$ cat src/rtl/kp_scan_fifo.sv
// 4x4 keypad scanner with per-scan debounce and a small key-code FIFO.
// One key code is queued per accepted press; the head is presented on key_data/key_valid.
module kp_scan_fifo #(
    parameter int SCAN_DIV   = 50000,
    parameter int DEBOUNCE   = 4,
    parameter int FIFO_DEPTH = 4,
    parameter int FIFO_AW    = 2
) (
    input  logic       clk,
    input  logic       rst,
    input  logic [3:0] row,
    output logic [3:0] col,
    input  logic       rd_en,
    input  logic       clr_ovf,
    output logic [3:0] key_data,
    output logic       key_valid,
    output logic       overflow,
    output logic [1:0] dbg_state_o
);

    localparam int CW = $clog2(SCAN_DIV);
    localparam int DW = $clog2(DEBOUNCE + 1);
    localparam logic [DW-1:0] DB_N = DW'(DEBOUNCE);
    localparam logic [DW-1:0] DB_ONE = DW'(1);
    localparam logic [FIFO_AW:0] FULL_N = (FIFO_AW + 1)'(FIFO_DEPTH);

    localparam logic [1:0] S_IDLE     = 2'd0;
    localparam logic [1:0] S_PRESS_DB = 2'd1;
    localparam logic [1:0] S_HELD     = 2'd2;
    localparam logic [1:0] S_REL_DB   = 2'd3;

    logic [3:0]    row_s1_q, row_s2_q;
    logic [CW-1:0] cnt_q;
    logic [1:0]    col_idx_q;
    logic [15:0]   snap_q, snap_d;
    logic          slot_end, scan_done;

    logic [4:0]    n_low;
    logic [3:0]    key_code;
    logic          single, none;

    logic [1:0]    state_q, state_d;
    logic [3:0]    cand_q, cand_d;
    logic [DW-1:0] cnt_db_q, cnt_db_d, cnt_db_inc;
    logic          push;
    logic [3:0]    push_code;

    logic [3:0]         mem_q [FIFO_DEPTH];
    logic [FIFO_AW-1:0] wr_ptr_q, rd_ptr_q, rd_ptr_d;
    logic [FIFO_AW:0]   count_q, count_d;
    logic               full, empty, do_pop, do_push, drop;
    logic [3:0]         head_d;
    logic [3:0]         key_data_q;
    logic               key_valid_q, ovf_q;

    assign slot_end  = (cnt_q == CW'(SCAN_DIV - 1));
    assign scan_done = slot_end && (col_idx_q == 2'd3);
    assign col       = ~(4'b0001 << col_idx_q);

    // snap_d is the snapshot including the column being sampled this cycle; bit 4*r+c set = key pressed.
    always_comb begin
        snap_d = snap_q;
        if (slot_end) begin
            for (int r = 0; r < 4; r++) begin
                snap_d[{2'(r), col_idx_q}] = ~row_s2_q[r];
            end
        end
    end

    always_comb begin
        n_low    = '0;
        key_code = '0;
        for (int i = 0; i < 16; i++) begin
            if (snap_d[i]) begin
                n_low    = n_low + 5'd1;
                key_code = 4'(i);
            end
        end
    end

    assign single     = (n_low == 5'd1);
    assign none       = (n_low == 5'd0);
    assign cnt_db_inc = cnt_db_q + DB_ONE;

    always_comb begin
        state_d   = state_q;
        cand_d    = cand_q;
        cnt_db_d  = cnt_db_q;
        push      = 1'b0;
        push_code = cand_q;
        if (scan_done) begin
            case (state_q)
                S_IDLE: begin
                    if (single) begin
                        cand_d   = key_code;
                        cnt_db_d = DB_ONE;
                        if (DB_N == DB_ONE) begin
                            push      = 1'b1;
                            push_code = key_code;
                            state_d   = S_HELD;
                        end else begin
                            state_d = S_PRESS_DB;
                        end
                    end
                end
                S_PRESS_DB: begin
                    if (single && key_code == cand_q) begin
                        cnt_db_d = cnt_db_inc;
                        if (cnt_db_inc == DB_N) begin
                            push    = 1'b1;
                            state_d = S_HELD;
                        end
                    end else if (single) begin
                        cand_d   = key_code;
                        cnt_db_d = DB_ONE;
                    end else begin
                        state_d = S_IDLE;
                    end
                end
                S_HELD: begin
                    if (none) begin
                        cnt_db_d = DB_ONE;
                        state_d  = (DB_N == DB_ONE) ? S_IDLE : S_REL_DB;
                    end
                end
                default: begin
                    if (none) begin
                        cnt_db_d = cnt_db_inc;
                        if (cnt_db_inc == DB_N) state_d = S_IDLE;
                    end else begin
                        state_d = S_HELD;
                    end
                end
            endcase
        end
    end

    // A pop frees the slot a same-cycle push needs, so push+pop is honoured even when full.
    assign full    = (count_q == FULL_N);
    assign empty   = (count_q == '0);
    assign do_pop  = rd_en && !empty;
    assign do_push = push && (!full || do_pop);
    assign drop    = push && full && !do_pop;

    always_comb begin
        rd_ptr_d = do_pop ? rd_ptr_q + FIFO_AW'(1) : rd_ptr_q;
        case ({do_push, do_pop})
            2'b10:   count_d = count_q + (FIFO_AW + 1)'(1);
            2'b01:   count_d = count_q - (FIFO_AW + 1)'(1);
            default: count_d = count_q;
        endcase
        head_d = (do_push && rd_ptr_d == wr_ptr_q) ? push_code : mem_q[rd_ptr_d];
    end

    always_ff @(posedge clk or negedge rst) begin
        if (!rst) begin
            row_s1_q  <= 4'hF;
            row_s2_q  <= 4'hF;
            cnt_q     <= '0;
            col_idx_q <= 2'd0;
            snap_q    <= '0;
            state_q   <= S_IDLE;
            cand_q    <= '0;
            cnt_db_q  <= '0;
        end else begin
            row_s1_q <= row;
            row_s2_q <= row_s1_q;
            snap_q   <= snap_d;
            if (slot_end) begin
                cnt_q     <= '0;
                col_idx_q <= col_idx_q + 2'd1;
            end else begin
                cnt_q <= cnt_q + CW'(1);
            end
            state_q  <= state_d;
            cand_q   <= cand_d;
            cnt_db_q <= cnt_db_d;
        end
    end

    always_ff @(posedge clk or negedge rst) begin
        if (!rst) begin
            for (int i = 0; i < FIFO_DEPTH; i++) mem_q[i] <= '0;
            wr_ptr_q    <= '0;
            rd_ptr_q    <= '0;
            count_q     <= '0;
            key_data_q  <= '0;
            key_valid_q <= 1'b0;
            ovf_q       <= 1'b0;
        end else begin
            if (do_push) begin
                mem_q[wr_ptr_q] <= push_code;
                wr_ptr_q        <= wr_ptr_q + FIFO_AW'(1);
            end
            rd_ptr_q    <= rd_ptr_d;
            count_q     <= count_d;
            key_valid_q <= (count_d != '0);
            key_data_q  <= (count_d != '0) ? head_d : 4'h0;
            if (drop)         ovf_q <= 1'b1;
            else if (clr_ovf) ovf_q <= 1'b0;
        end
    end

    assign key_data    = key_data_q;
    assign key_valid   = key_valid_q;
    assign overflow    = ovf_q;
    assign dbg_state_o = state_q;

endmodule

$ cat config.mk
export PLATFORM = ihp-sg13g2
export DESIGN_NAME = kp_scan_fifo
export DESIGN_NICKNAME = d
export VERILOG_FILES = /design/src/rtl/kp_scan_fifo.sv
export SDC_FILE = /design/constraint.sdc
export NUM_CORES = 1
export LEC_CHECK = 0
export ABC_CLOCK_PERIOD_IN_PS = 4300
export BUFFER_PORTS_ARGS = -buffer_cell sg13g2_buf_2
export CORE_MARGIN = 20
export CORE_UTILIZATION = 31
export DETAILED_ROUTE_END_ITERATION = 10
export PLACE_DENSITY = 0.55
export SLEW_MARGIN = 10
export SYNTH_ARGS = -nofsm -noshare
export SYNTH_HDL_FRONTEND = slang
export SYNTH_SLANG_ARGS = --single-unit
$ cat constraint.sdc
create_clock -name clk -period 4.3 [get_ports clk]
set_input_delay 0.645 -clock clk [delete_from_list [all_inputs] [get_ports clk]]
set_output_delay 0.645 -clock clk [all_outputs]
set_load 0.01 [all_outputs]
==> results by group, run 1 <==
Outcome
  – Status: finished, violations left
  – Failing checks: max-fanout violations

Critical path
  – R2r endpoint: mem_q[14]
  – Critical R2R Launch: cnt_q[1]
  – Crit path required time: roughly 4.5 ns
  – Crit. End Element: register
  – Setup CP Type: reg2reg
  – Depth of the worst register-to-register path: 21
  – Type of origin of the critical path: register
  – Critical path startpoint: cnt_q[1]
  – Crit Path Max Fanout: 7
  – Reg2Reg Setup Slack: 0.37 ns
  – CP arrival: between 4 and 5 ns
  – Crit path to: mem_q[14]

Timing
  – Final Hold Vio Count: 0
  – Final Max Slew Viols: 0
  – Slack of the critical path: ~0.37 ns
  – Max-slew headroom: 0.792
  – Fmax: 254 MHz
  – Max-fanout violation count: 1
  – Final worst path period share: 0.915
  – Hold slack: 0.192 ns
  – Final setup viols: 0
  – Clock Skews: roughly 0.0074 ns
  – TNS Setup: 0 ns
  – RSZ-0062 raised after global routing: no
  – Slew @ Worst Pin: between 0.5 and 0.6 ns
  – Final Critical Period: 3.93 ns

Global route
  – Remaining Overflow, GRT: 0
  – Global-route wire length before repair: roughly 33,000 um
  – Vias in the first global route: 5,228
  – Gr usage total: 0.0551
  – Initial antenna violation count: 0
  – Largest net degree at the start of global routing: 17

Clocking
  – H-tree Lvls: 4
  – Clk Latency, worst-skew pair: 0.30 ns
  – Root buf cell: buf_8
  – Worst-path clk slew: 0.03 ns
  – Cts hold-fix bufs: 0
  – CTS sink count: 80
  – CTS tree: done
  – Clk buf depth: 2
  – CTS buffer count: 17

Synth
  – Top post-synthesis cells by area: dfrbpq_1 (37%), mux2_1 (8.8%), xnor2_1 (5.2%)
  – Synth area leader: dfrbpq_1
  – Post-synth cell types: 36
  – Synthesized flop and latch total: 80
  – Cells after Synth: 730
  – Net Count, Synth: about 740
  – Most instantiated cells after synthesis: dfrbpq_1 (80), nor2_1 (64), mux2_1 (52)
  – Register area share after synthesis: 0.367
  – Syn_area_per_cell: 14.6 um2
  – Synth warnings: 1
  – Primary FF master, synth: dfrbpq_1
  – Post-Syn Area: 10,700 um2
  – Most numerous cell in the Yosys netlist: dfrbpq_1
  – Yosys top cell area share: 0.367

Placed design
  – Number of port buffers: 19
  – DP Area: approximately 11,000 um2
  – DP Wirelength: 15,800 um
  – Gpl congestion: 0.471
  – Pre-CTS WS: about 0.21 ns

Route
  – Post-DRT Antenna Nets: 0
  – Iter 0 DRT Violations: about 280
  – DRC: 0
  – Detailed-router iteration count before antenna repair: 4
  – Routed WL: roughly 20,000 um
  – Vias: 5,194
  – Via/cell ratio: 6.67
  – WL/cell: 26.1 um

Floorplan
  – Top Ports: 20
  – Rows: 48
  – Die Area: 50,900 um2
  – Initial core utilization: 0.317
  – Well Taps: 0
  – DIE WIDTH: 226 um
  – Die H: roughly 230 um
  – Core Region: between 30,000 and 40,000 um2

Pwr
  – Leakage: 1430 nW
  – Max IR drop VDD: 3300 uV
  – Power density over cell area: 157 nW/um2

Finish
  – Ant diodes: 0
  – Final core occ: 0.346
  – Share of layout cells above drive strength 1: 0.0680
  – Finished Cell Area: 11,600 um2
  – Area Overhead vs Synth: 9.00%
  – Final #Nets: 789

Run
  – Number of max-cap violations: 0

Min path
  – Min-delay worst type: reg2reg
## layout by cell type, fill, tap and decap left out, types with 15 or more instances in the layout
cell type,n
nand2b_1,15
nor3_1,31
nor2_1,64
mux2_1,52
buf_1,66
xnor2_1,38
o21ai_1,48
nand4_1,21
inv_1,48
nand2_1,51
a221oi_1,15
buf_2,22
buf_16,16
a21oi_1,35
and2_1,18
nor4_1,20
dfrbpq_1,80
nand3_1,33
## logic make-up after synthesis
| family | Yosys count | share of synthesized area |
|---|---|---|
| compound gates | 126 | 0.122 |
| flops | 80 | 0.367 |
| xor+xnor | 52 | 0.0707 |
| simple gates | 309 | 0.265 |
| buf+inv | 107 | 0.0718 |
| mux | 56 | 0.103 |
## timing repair
action / 4_1_cts / 5_1_grt
endpoints found under the setup margin: 0 / 29
resized for setup: 0 / 0
setup buffers: 0 / 12
## through the flow
stage,cells,power (mW)
2_1_floorplan,730,1.02
3_3_place_gp,750,1.04
3_5_place_dp,750,1.04
4_1_cts,767,1.84
5_1_grt,779,1.87
6_report,779,1.82
## sequential cells by signal (all words and copies together) (netlist names)
signal / count
dbg_state_o: 2
count_q: 3
key_data: 4
key_valid: 1
col_idx_q: 2
rd_ptr_q: 2
wr_ptr_q: 2
row_s2_q: 4
mem_q: 16
snap_q: 16
cnt_db_q: 3
cnt_q: 16
cand_q: 4
overflow: 1
row_s1_q: 4
## how the worst min path moves through the flow
stage                  end  cells past startpoint         from
2_1_floorplan  row_s2_q[0]                      0  row_s1_q[0]
3_3_place_gp   row_s2_q[1]                      0  row_s1_q[1]
3_5_place_dp   row_s2_q[3]                      0  row_s1_q[3]
4_1_cts        row_s2_q[0]                      0  row_s1_q[0]
5_1_grt        row_s2_q[1]                      0  row_s1_q[1]
6_report       row_s2_q[2]                      0  row_s1_q[2]
## worst max-delay path: stages (launching register included)
cell,delay [ns]
dfrbpq_1,0.23
and4_1,0.26
nand3_1,0.10
buf_2,0.11
buf_1,0.12
nor3_1,0.09
buf_1,0.19
mux2_1,0.29
and2_1,0.14
a221oi_1,0.21
nand3_1,0.18
a21oi_2,0.13
xnor2_1,0.18
xor2_1,0.18
buf_1,0.17
nand3_1,0.10
o21ai_1,0.10
a22oi_1,0.14
xor2_1,0.16
or4_1,0.28
nor4_2,0.24
mux2_1,0.21
## final cells by class
class,count,area [um2]
multi-input cells,543,5990
fillers,2189,22000
repair buffers,90,708
flip-flops and latches,80,3920
clock buffers,17,749
inverters,49,269
## power breakdown
part | internal (mW) | switching (mW)
combinational | 0.00626 | 0.0154
sequential | 1.00 | 0.00226
clock | 0.556 | 0.239
## per-layer routing
metal   GRT usage  up-vias  wire, um
Metal5          0        -         0
Metal4          0        0       572
Metal3     0.0926       87      9390
Metal2      0.132     2401     10400
Metal1          -     2706         -
Power figures use the tool's default switching activity.
==> inputs of run 2 (changes only) <==
--- a/config.mk
+++ b/config.mk
@@ -8,9 +8,9 @@
 export ABC_CLOCK_PERIOD_IN_PS = 4300
 export BUFFER_PORTS_ARGS = -buffer_cell sg13g2_buf_2
 export CORE_MARGIN = 20
-export CORE_UTILIZATION = 31
+export CORE_UTILIZATION = 60
 export DETAILED_ROUTE_END_ITERATION = 10
-export PLACE_DENSITY = 0.55
+export PLACE_DENSITY = 0.88
 export SLEW_MARGIN = 10
 export SYNTH_ARGS = -nofsm -noshare
 export SYNTH_HDL_FRONTEND = slang
==> results by group, run 2 (same netlist as run 1, synthesis figures left out) <==
Route
  – Post-DRT Antenna Nets: 0 (unchanged)
  – WL/cell: 26.0 um (-0.70%)
  – Detailed-router iteration count before antenna repair: 4 (unchanged)
  – Routed WL: 19,900 um (-2.5%)
  – Via/cell ratio: 7.29 (+9.4%)
  – Vias: 5,578 (+7.4%)
  – Iter 0 DRT Violations: 438 (+57%)
  – DRC: 0 (unchanged)

Global route
  – Global-route wire length before repair: 32,200 um (-2.1%)
  – Vias in the first global route: 5,096 (-2.5%)
  – Largest net degree at the start of global routing: 17 (unchanged)
  – Initial antenna violation count: 0 (unchanged)
  – Gr usage total: 0.0889 (+0.0338)
  – Remaining Overflow, GRT: 0 (unchanged)

Placed design
  – DP Wirelength: 15,400 um (-2.7%)
  – DP Area: 10,700 um2 (-0.61%)
  – Gpl congestion: 0.522 (+11%)
  – Number of port buffers: 19 (unchanged)

Floorplan
  – Rows: 34 (-29%)
  – Die H: 173 um (-23%)
  – Core Region: 17,100 um2 (-49%)
  – Initial core utilization: 0.624 (+0.307)
  – Top Ports: 20 (unchanged)
  – DIE WIDTH: 173 um (-23%)
  – Die Area: 30,100 um2 (-41%)
  – Well Taps: 0 (unchanged)

Timing
  – Final setup viols: 0 (unchanged)
  – Final Hold Vio Count: 0 (unchanged)
  – Clock Skews: 0.00808 ns (+0.000718 ns)
  – Final Max Slew Viols: 0 (unchanged)
  – Slew @ Worst Pin: 0.501 ns (-0.0202 ns)
  – Final worst path period share: 0.934 (+0.0190)
  – Max-fanout violation count: 1 (unchanged)
  – Hold slack: 0.193 ns (+0.00172 ns)
  – Max-slew headroom: 0.800 (+0.00805)
  – TNS Setup: 0 ns (unchanged)
  – Final Critical Period: 4.02 ns (+0.0815 ns)
  – Fmax: 249 MHz (-2.0%)

Clocking
  – Clk buf depth: 2 (unchanged)
  – Root buf cell: buf_4
  – Cts hold-fix bufs: 0 (unchanged)
  – CTS tree: done
  – CTS buffer count: 17 (unchanged)
  – CTS sink count: 80 (unchanged)
  – Clk Latency, worst-skew pair: 0.34 ns (+0.04 ns)
  – H-tree Lvls: 4 (unchanged)
  – Worst-path clk slew: 0.03 ns (about the same)

Finish
  – Share of layout cells above drive strength 1: 0.0706 (+0.00255)
  – Area Overhead vs Synth: 4.91%
  – Finished Cell Area: 11,200 um2 (-3.7%)
  – Most frequent cells in the layout: dfrbpq_1 (80), nor2_1 (64), mux2_1 (52), buf_1 (52), nand2_1 (51)
  – FILL cells: 780 (-64%)
  – Final #Nets: 775 (-1.8%)
  – Ant diodes: 0 (unchanged)
  – Largest registers: cnt_q x16, mem_q x16, snap_q x16
  – Commonest non-fill, non-tap cell in the layout: dfrbpq_1

Critical path
  – Crit. End Element: register
  – Crit path depth: 19 (-9.5%)
  – Critical path startpoint: cnt_q[1]
  – R2r endpoint: mem_q[6]
  – Type of origin of the critical path: register
  – CP arrival: 4.23 ns (+0.11 ns)
  – Highest-delay cell along the critical path: xnor2_1
  – Crit Path Max Fanout: 8 (+1)
  – Reg2Reg Setup Slack: 0.28 ns (-0.08 ns)
  – Critical path's largest stage delay: 0.30 ns (about the same)
  – CP top delay family: simple AND/OR/NAND/NOR gates
  – Critical R2R Launch: cnt_q[1]
  – Setup CP Type: reg2reg
  – Crit path required time: 4.51 ns (+0.03 ns)
  – Depth of the worst register-to-register path: 19 (-9.5%)
  – Worst path bufs/invs: 2 (-2)
  – Most frequent CP cell: xnor2_1
  – CP Cell Sequence: and4_1 -> nand3_1 -> buf_4 -> nor3_2 -> mux2_1 -> xnor2_1 -> xnor2_1 -> xor2_1 -> xnor2_1 -> o21ai_1 -> nand2_2 -> xnor2_1 -> mux2_1 -> xnor2_1 -> xor2_1 -> nor4_2 -> nand4_1 -> buf_4 -> mux2_1
  – Crit path to: mem_q[6]

Pwr
  – Leakage: 440 nW (-69%)
  – Power density over cell area: 134 nW/um2 (-15%)
  – Max IR drop VDD: 1860 uV (-44%)
  – Tot Pwr: 1.50 mW (-18%)

Min path
  – Min-delay worst type: reg2reg

Outcome
  – Failing checks: max-fanout violations
  – Status: finished, violations left

Run
  – Number of max-cap violations: 0 (unchanged)
==> run 2: cell count changes in the layout (fill, tap and decap cells not counted), moves of 3 or more <==
cell and delta:
buf_1 -14, buf_16 -16, buf_2 -3, buf_4 +4
buf_8 +15
==> run 2: cell type report <==
| type | count | area (um2) | area share |
|---|---|---|---|
| repair buffers | 76 | 622 | 0.0556 |
| multi-input cells | 543 | 5990 | 0.535 |
| clock buffers | 17 | 392 | 0.0350 |
| inverters | 49 | 269 | 0.0240 |
| flip-flops and latches | 80 | 3920 | 0.350 |
==> run 2: power by group <==
part           switching [mW]  total [mW]  internal, mW
logic                  0.0147      0.0210       0.00612
clock network           0.189       0.470         0.280
registers             0.00216        1.01          1.00
total                   0.206        1.50          1.29
==> run 2: worst min path at each step <==
stage / start / endpoint / slack [ns] / cells after the start
floorplan: row_s1_q[0] / row_s2_q[0] / 0.18 / 0
global placement: row_s1_q[0] / row_s2_q[0] / 0.18 / 0
detailed placement: row_s1_q[0] / row_s2_q[0] / 0.18 / 0
CTS: row_s1_q[0] / row_s2_q[0] / 0.19 / 0
global route: row_s1_q[0] / row_s2_q[0] / 0.20 / 0
finish: row_s1_q[0] / row_s2_q[0] / 0.19 / 0
==> run 2: layer usage <==
layer / wire length [um] / track usage
Metal2: 10000 / 0.240
Metal3: 8080 / 0.126
Metal4: 1740 / 0.00494
Metal5: 19 / 0
==> run 2: timing repair <==
item	CTS	global route
endpoints found under the hold margin	0	0
resized for setup	0	1
setup endpoints to repair	0	29
setup buffers	0	7
==> run 2: per-stage QoR <==
| stage | worst slack [ns] | util | instances |
|---|---|---|---|
| 2_1_floorplan | 0.621 | - | 730 |
| 3_3_place_gp | 0.394 | 0.627 | 741 |
| 3_5_place_dp | 0.169 | 0.627 | 741 |
| 4_1_cts | 0.0997 | 0.650 | 758 |
| 5_1_grt | -0.0507 | 0.655 | 765 |
| 6_report | 0.285 | 0.655 | 765 |
==> inputs of run 3 (changes only) <==
--- a/config.mk
+++ b/config.mk
@@ -7,10 +7,10 @@
 export LEC_CHECK = 0
 export ABC_CLOCK_PERIOD_IN_PS = 4300
 export BUFFER_PORTS_ARGS = -buffer_cell sg13g2_buf_2
-export CORE_MARGIN = 20
-export CORE_UTILIZATION = 60
+export CORE_MARGIN = 24
+export CORE_UTILIZATION = 25
 export DETAILED_ROUTE_END_ITERATION = 10
-export PLACE_DENSITY = 0.88
+export PLACE_DENSITY = 0.48
 export SLEW_MARGIN = 10
 export SYNTH_ARGS = -nofsm -noshare
 export SYNTH_HDL_FRONTEND = slang
==> results by group, run 3 (same netlist as run 1, synthesis figures left out) <==
Outcome
  – Status: finished, violations left
  – Failing checks: max-fanout violations

Route
  – Vias: 5,136 (-7.9%)
  – Routed WL: 21,300 um (+7.0%)
  – WL/cell: 27.3 um (+5.2%)
  – Detailed-router iteration count before antenna repair: 4 (unchanged)
  – Iter 0 DRT Violations: 203 (-54%)
  – DRC: 0 (unchanged)
  – Post-DRT Antenna Nets: 0 (unchanged)
  – Via/cell ratio: 6.60 (-9.5%)

Timing
  – Final Hold Vio Count: 0 (unchanged)
  – Max-slew headroom: 0.802 (+0.00147)
  – Hold slack: 0.191 ns (-0.00195 ns)
  – Max-fanout violation count: 1 (unchanged)
  – Final Max Slew Viols: 0 (unchanged)
  – Fmax: 254 MHz (+2.0%)
  – Final worst path period share: 0.915 (-0.0186)
  – RSZ-0062 raised after global routing: yes
  – Final Critical Period: 3.94 ns (-0.0798 ns)
  – Final setup viols: 0 (unchanged)
  – Slew @ Worst Pin: 0.497 ns (-0.00368 ns)
  – TNS Setup: 0 ns (unchanged)
  – Clock Skews: 0.0120 ns (+0.00388 ns)

Critical path
  – Crit path required time: 4.46 ns (-0.05 ns)
  – Type of origin of the critical path: register
  – Setup CP Type: reg2reg
  – Crit Path Max Fanout: 7 (-1)
  – Highest-delay cell along the critical path: mux2_2
  – Critical path's largest stage delay: 0.29 ns (about the same)
  – Depth of the worst register-to-register path: 23 (+4)
  – R2r endpoint: count_q[1]
  – Reg2Reg Setup Slack: 0.36 ns (+0.08 ns)
  – Crit. End Element: register
  – Crit path to: count_q[1]
  – CP Cell Sequence: nor2b_1 -> nand3_1 -> buf_1 -> nor3_1 -> buf_1 -> mux2_2 -> and2_1 -> a221oi_1 -> nand3_1 -> a21oi_2 -> xnor2_1 -> xor2_1 -> buf_1 -> nand2_1 -> a221oi_1 -> nor2_1 -> buf_1 -> buf_1 -> nand3_1 -> a21o_1 -> buf_1 -> nand4_1 -> a221oi_1
  – CP arrival: 4.09 ns (-0.14 ns)
  – Critical path startpoint: cnt_q[9]
  – Most frequent CP cell: buf_1
  – Critical R2R Launch: cnt_q[9]

Finish
  – Area Overhead vs Synth: 8.86%
  – FILL cells: 2,921 (+270%)
  – Area of the multi-input gates: 5990 um2 (about the same)
  – Most frequent cells in the layout: dfrbpq_1 (80), buf_1 (67), nor2_1 (64), nand2_1 (51), mux2_1 (51)
  – Final core occ: 0.276 (-0.379)
  – Commonest non-fill, non-tap cell in the layout: dfrbpq_1
  – Count of non-filler cells in the finished layout: 778 (+1.7%)
  – Final #Nets: 788 (+1.7%)
  – Sequential cell area: 3920 um2 (unchanged)
  – Largest registers: cnt_q x16, mem_q x16, snap_q x16
  – Ant diodes: 0 (unchanged)
  – Share of layout cells above drive strength 1: 0.0668 (-0.00375)

Clocking
  – CTS buffer count: 17 (unchanged)
  – CTS sink count: 80 (unchanged)
  – Cts hold-fix bufs: 0 (unchanged)
  – Root buf cell: buf_8
  – Clk buf depth: 2 (unchanged)
  – H-tree Lvls: 4 (unchanged)
  – Worst-path clk slew: 0.03 ns (about the same)
  – Clk Latency, worst-skew pair: 0.31 ns (-0.03 ns)
  – CTS tree: done

Placed design
  – Placed insts: 756 (+2.0%)
  – Number of port buffers: 19 (unchanged)
  – DP Wirelength: 16,700 um (+8.7%)
  – Gpl congestion: 0.474 (-9.2%)

Global route
  – Largest net degree at the start of global routing: 17 (unchanged)
  – Remaining Overflow, GRT: 0 (unchanged)
  – Gr usage total: 0.0447 (-0.0442)
  – Global-route wire length before repair: 34,100 um (+5.9%)
  – Vias in the first global route: 5,323 (+4.5%)
  – Initial antenna violation count: 0 (unchanged)

Floorplan
  – Well Taps: 0 (unchanged)
  – Initial core utilization: 0.253 (-0.371)
  – Core Region: 42,100 um2 (+150%)
  – Rows: 54 (+59%)
  – Top Ports: 20 (unchanged)
  – DIE WIDTH: 255 um (+47%)
  – Die H: 255 um (+47%)
  – Die Area: 64,800 um2 (+120%)

Min path
  – Min-delay worst type: reg2reg

Run
  – Number of max-cap violations: 0 (unchanged)

Pwr
  – Leakage: 1940 nW (+340%)
  – Max IR drop VDD: 2310 uV (+24%)
  – Power density over cell area: 158 nW/um2 (+18%)
  – Tot Pwr: 1.83 mW (+23%)
-- run 3: changes by cell type in the layout (fill, tap and decap cells not counted) --
cell,before,now
buf_1,52,67
buf_16,0,16
buf_8,16,1
buf_2,19,21
mux2_1,52,51
mux2_2,0,1
nor3_1,30,31
nor3_2,4,3
buf_4,6,1
-- run 3: stage by stage --
stage                     instance area [um2]  setup WS (ns)
final                                   11600          0.364
after global routing                    11600        -0.0830
after CTS                               11600          0.284
after detailed placement                10800          0.281
after global placement                  10800          0.312
after floorplan                         10700          0.621
-- run 3: critical path: cells and delay by family (launching register included) --
| family | cells | cell delay, ns |
|---|---|---|
| buffers and inverters | 6 | 0.93 |
| XOR/XNOR | 2 | 0.35 |
| AO/OA/AOI/OAI | 5 | 0.83 |
| AND/OR/NAND/NOR | 9 | 1.18 |
| multiplexers | 1 | 0.29 |
| flip-flops | 1 | 0.20 |
-- run 3: what timing repair did --
action / in CTS / in global routing
gates resized for setup: 0 / 1
setup buffers: 0 / 5
setup endpoints to repair: 0 / 28
-- run 3: worst min path at each step --
stage	startpoint	end	cells past startpoint
after floorplan	row_s1_q[0]	row_s2_q[0]	0
after global placement	row_s1_q[3]	row_s2_q[3]	0
after detailed placement	row_s1_q[2]	row_s2_q[2]	0
after CTS	row_s1_q[3]	row_s2_q[3]	0
after global routing	row_s1_q[0]	row_s2_q[0]	0
final	row_s1_q[2]	row_s2_q[2]	0
-- run 3: report_power, final --
part | total, mW | internal [mW] | switching (mW)
Combinational | 0.0215 | 0.00627 | 0.0152
Sequential | 1.01 | 1.00 | 0.00224
Clock | 0.807 | 0.557 | 0.248
Total | 1.83 | 1.57 | 0.266
-- run 3: area by class of cell --
cell class,count,area share
Inverter,49,0.0231
Multi-Input combinational cell,543,0.515
Sequential cell,80,0.337
Timing Repair Buffer,89,0.0595
Clock buffer,17,0.0645
-- run 3: routing by layer --
metal   share of wire  up-vias  wire length, um  global-route usage
Metal1              -     2702                -                   -
Metal2           0.53     2372            11200               0.107
Metal3           0.46       60             9750              0.0748
Metal4          0.016        2              333                   0
Metal5        0.00042        -                9                   0
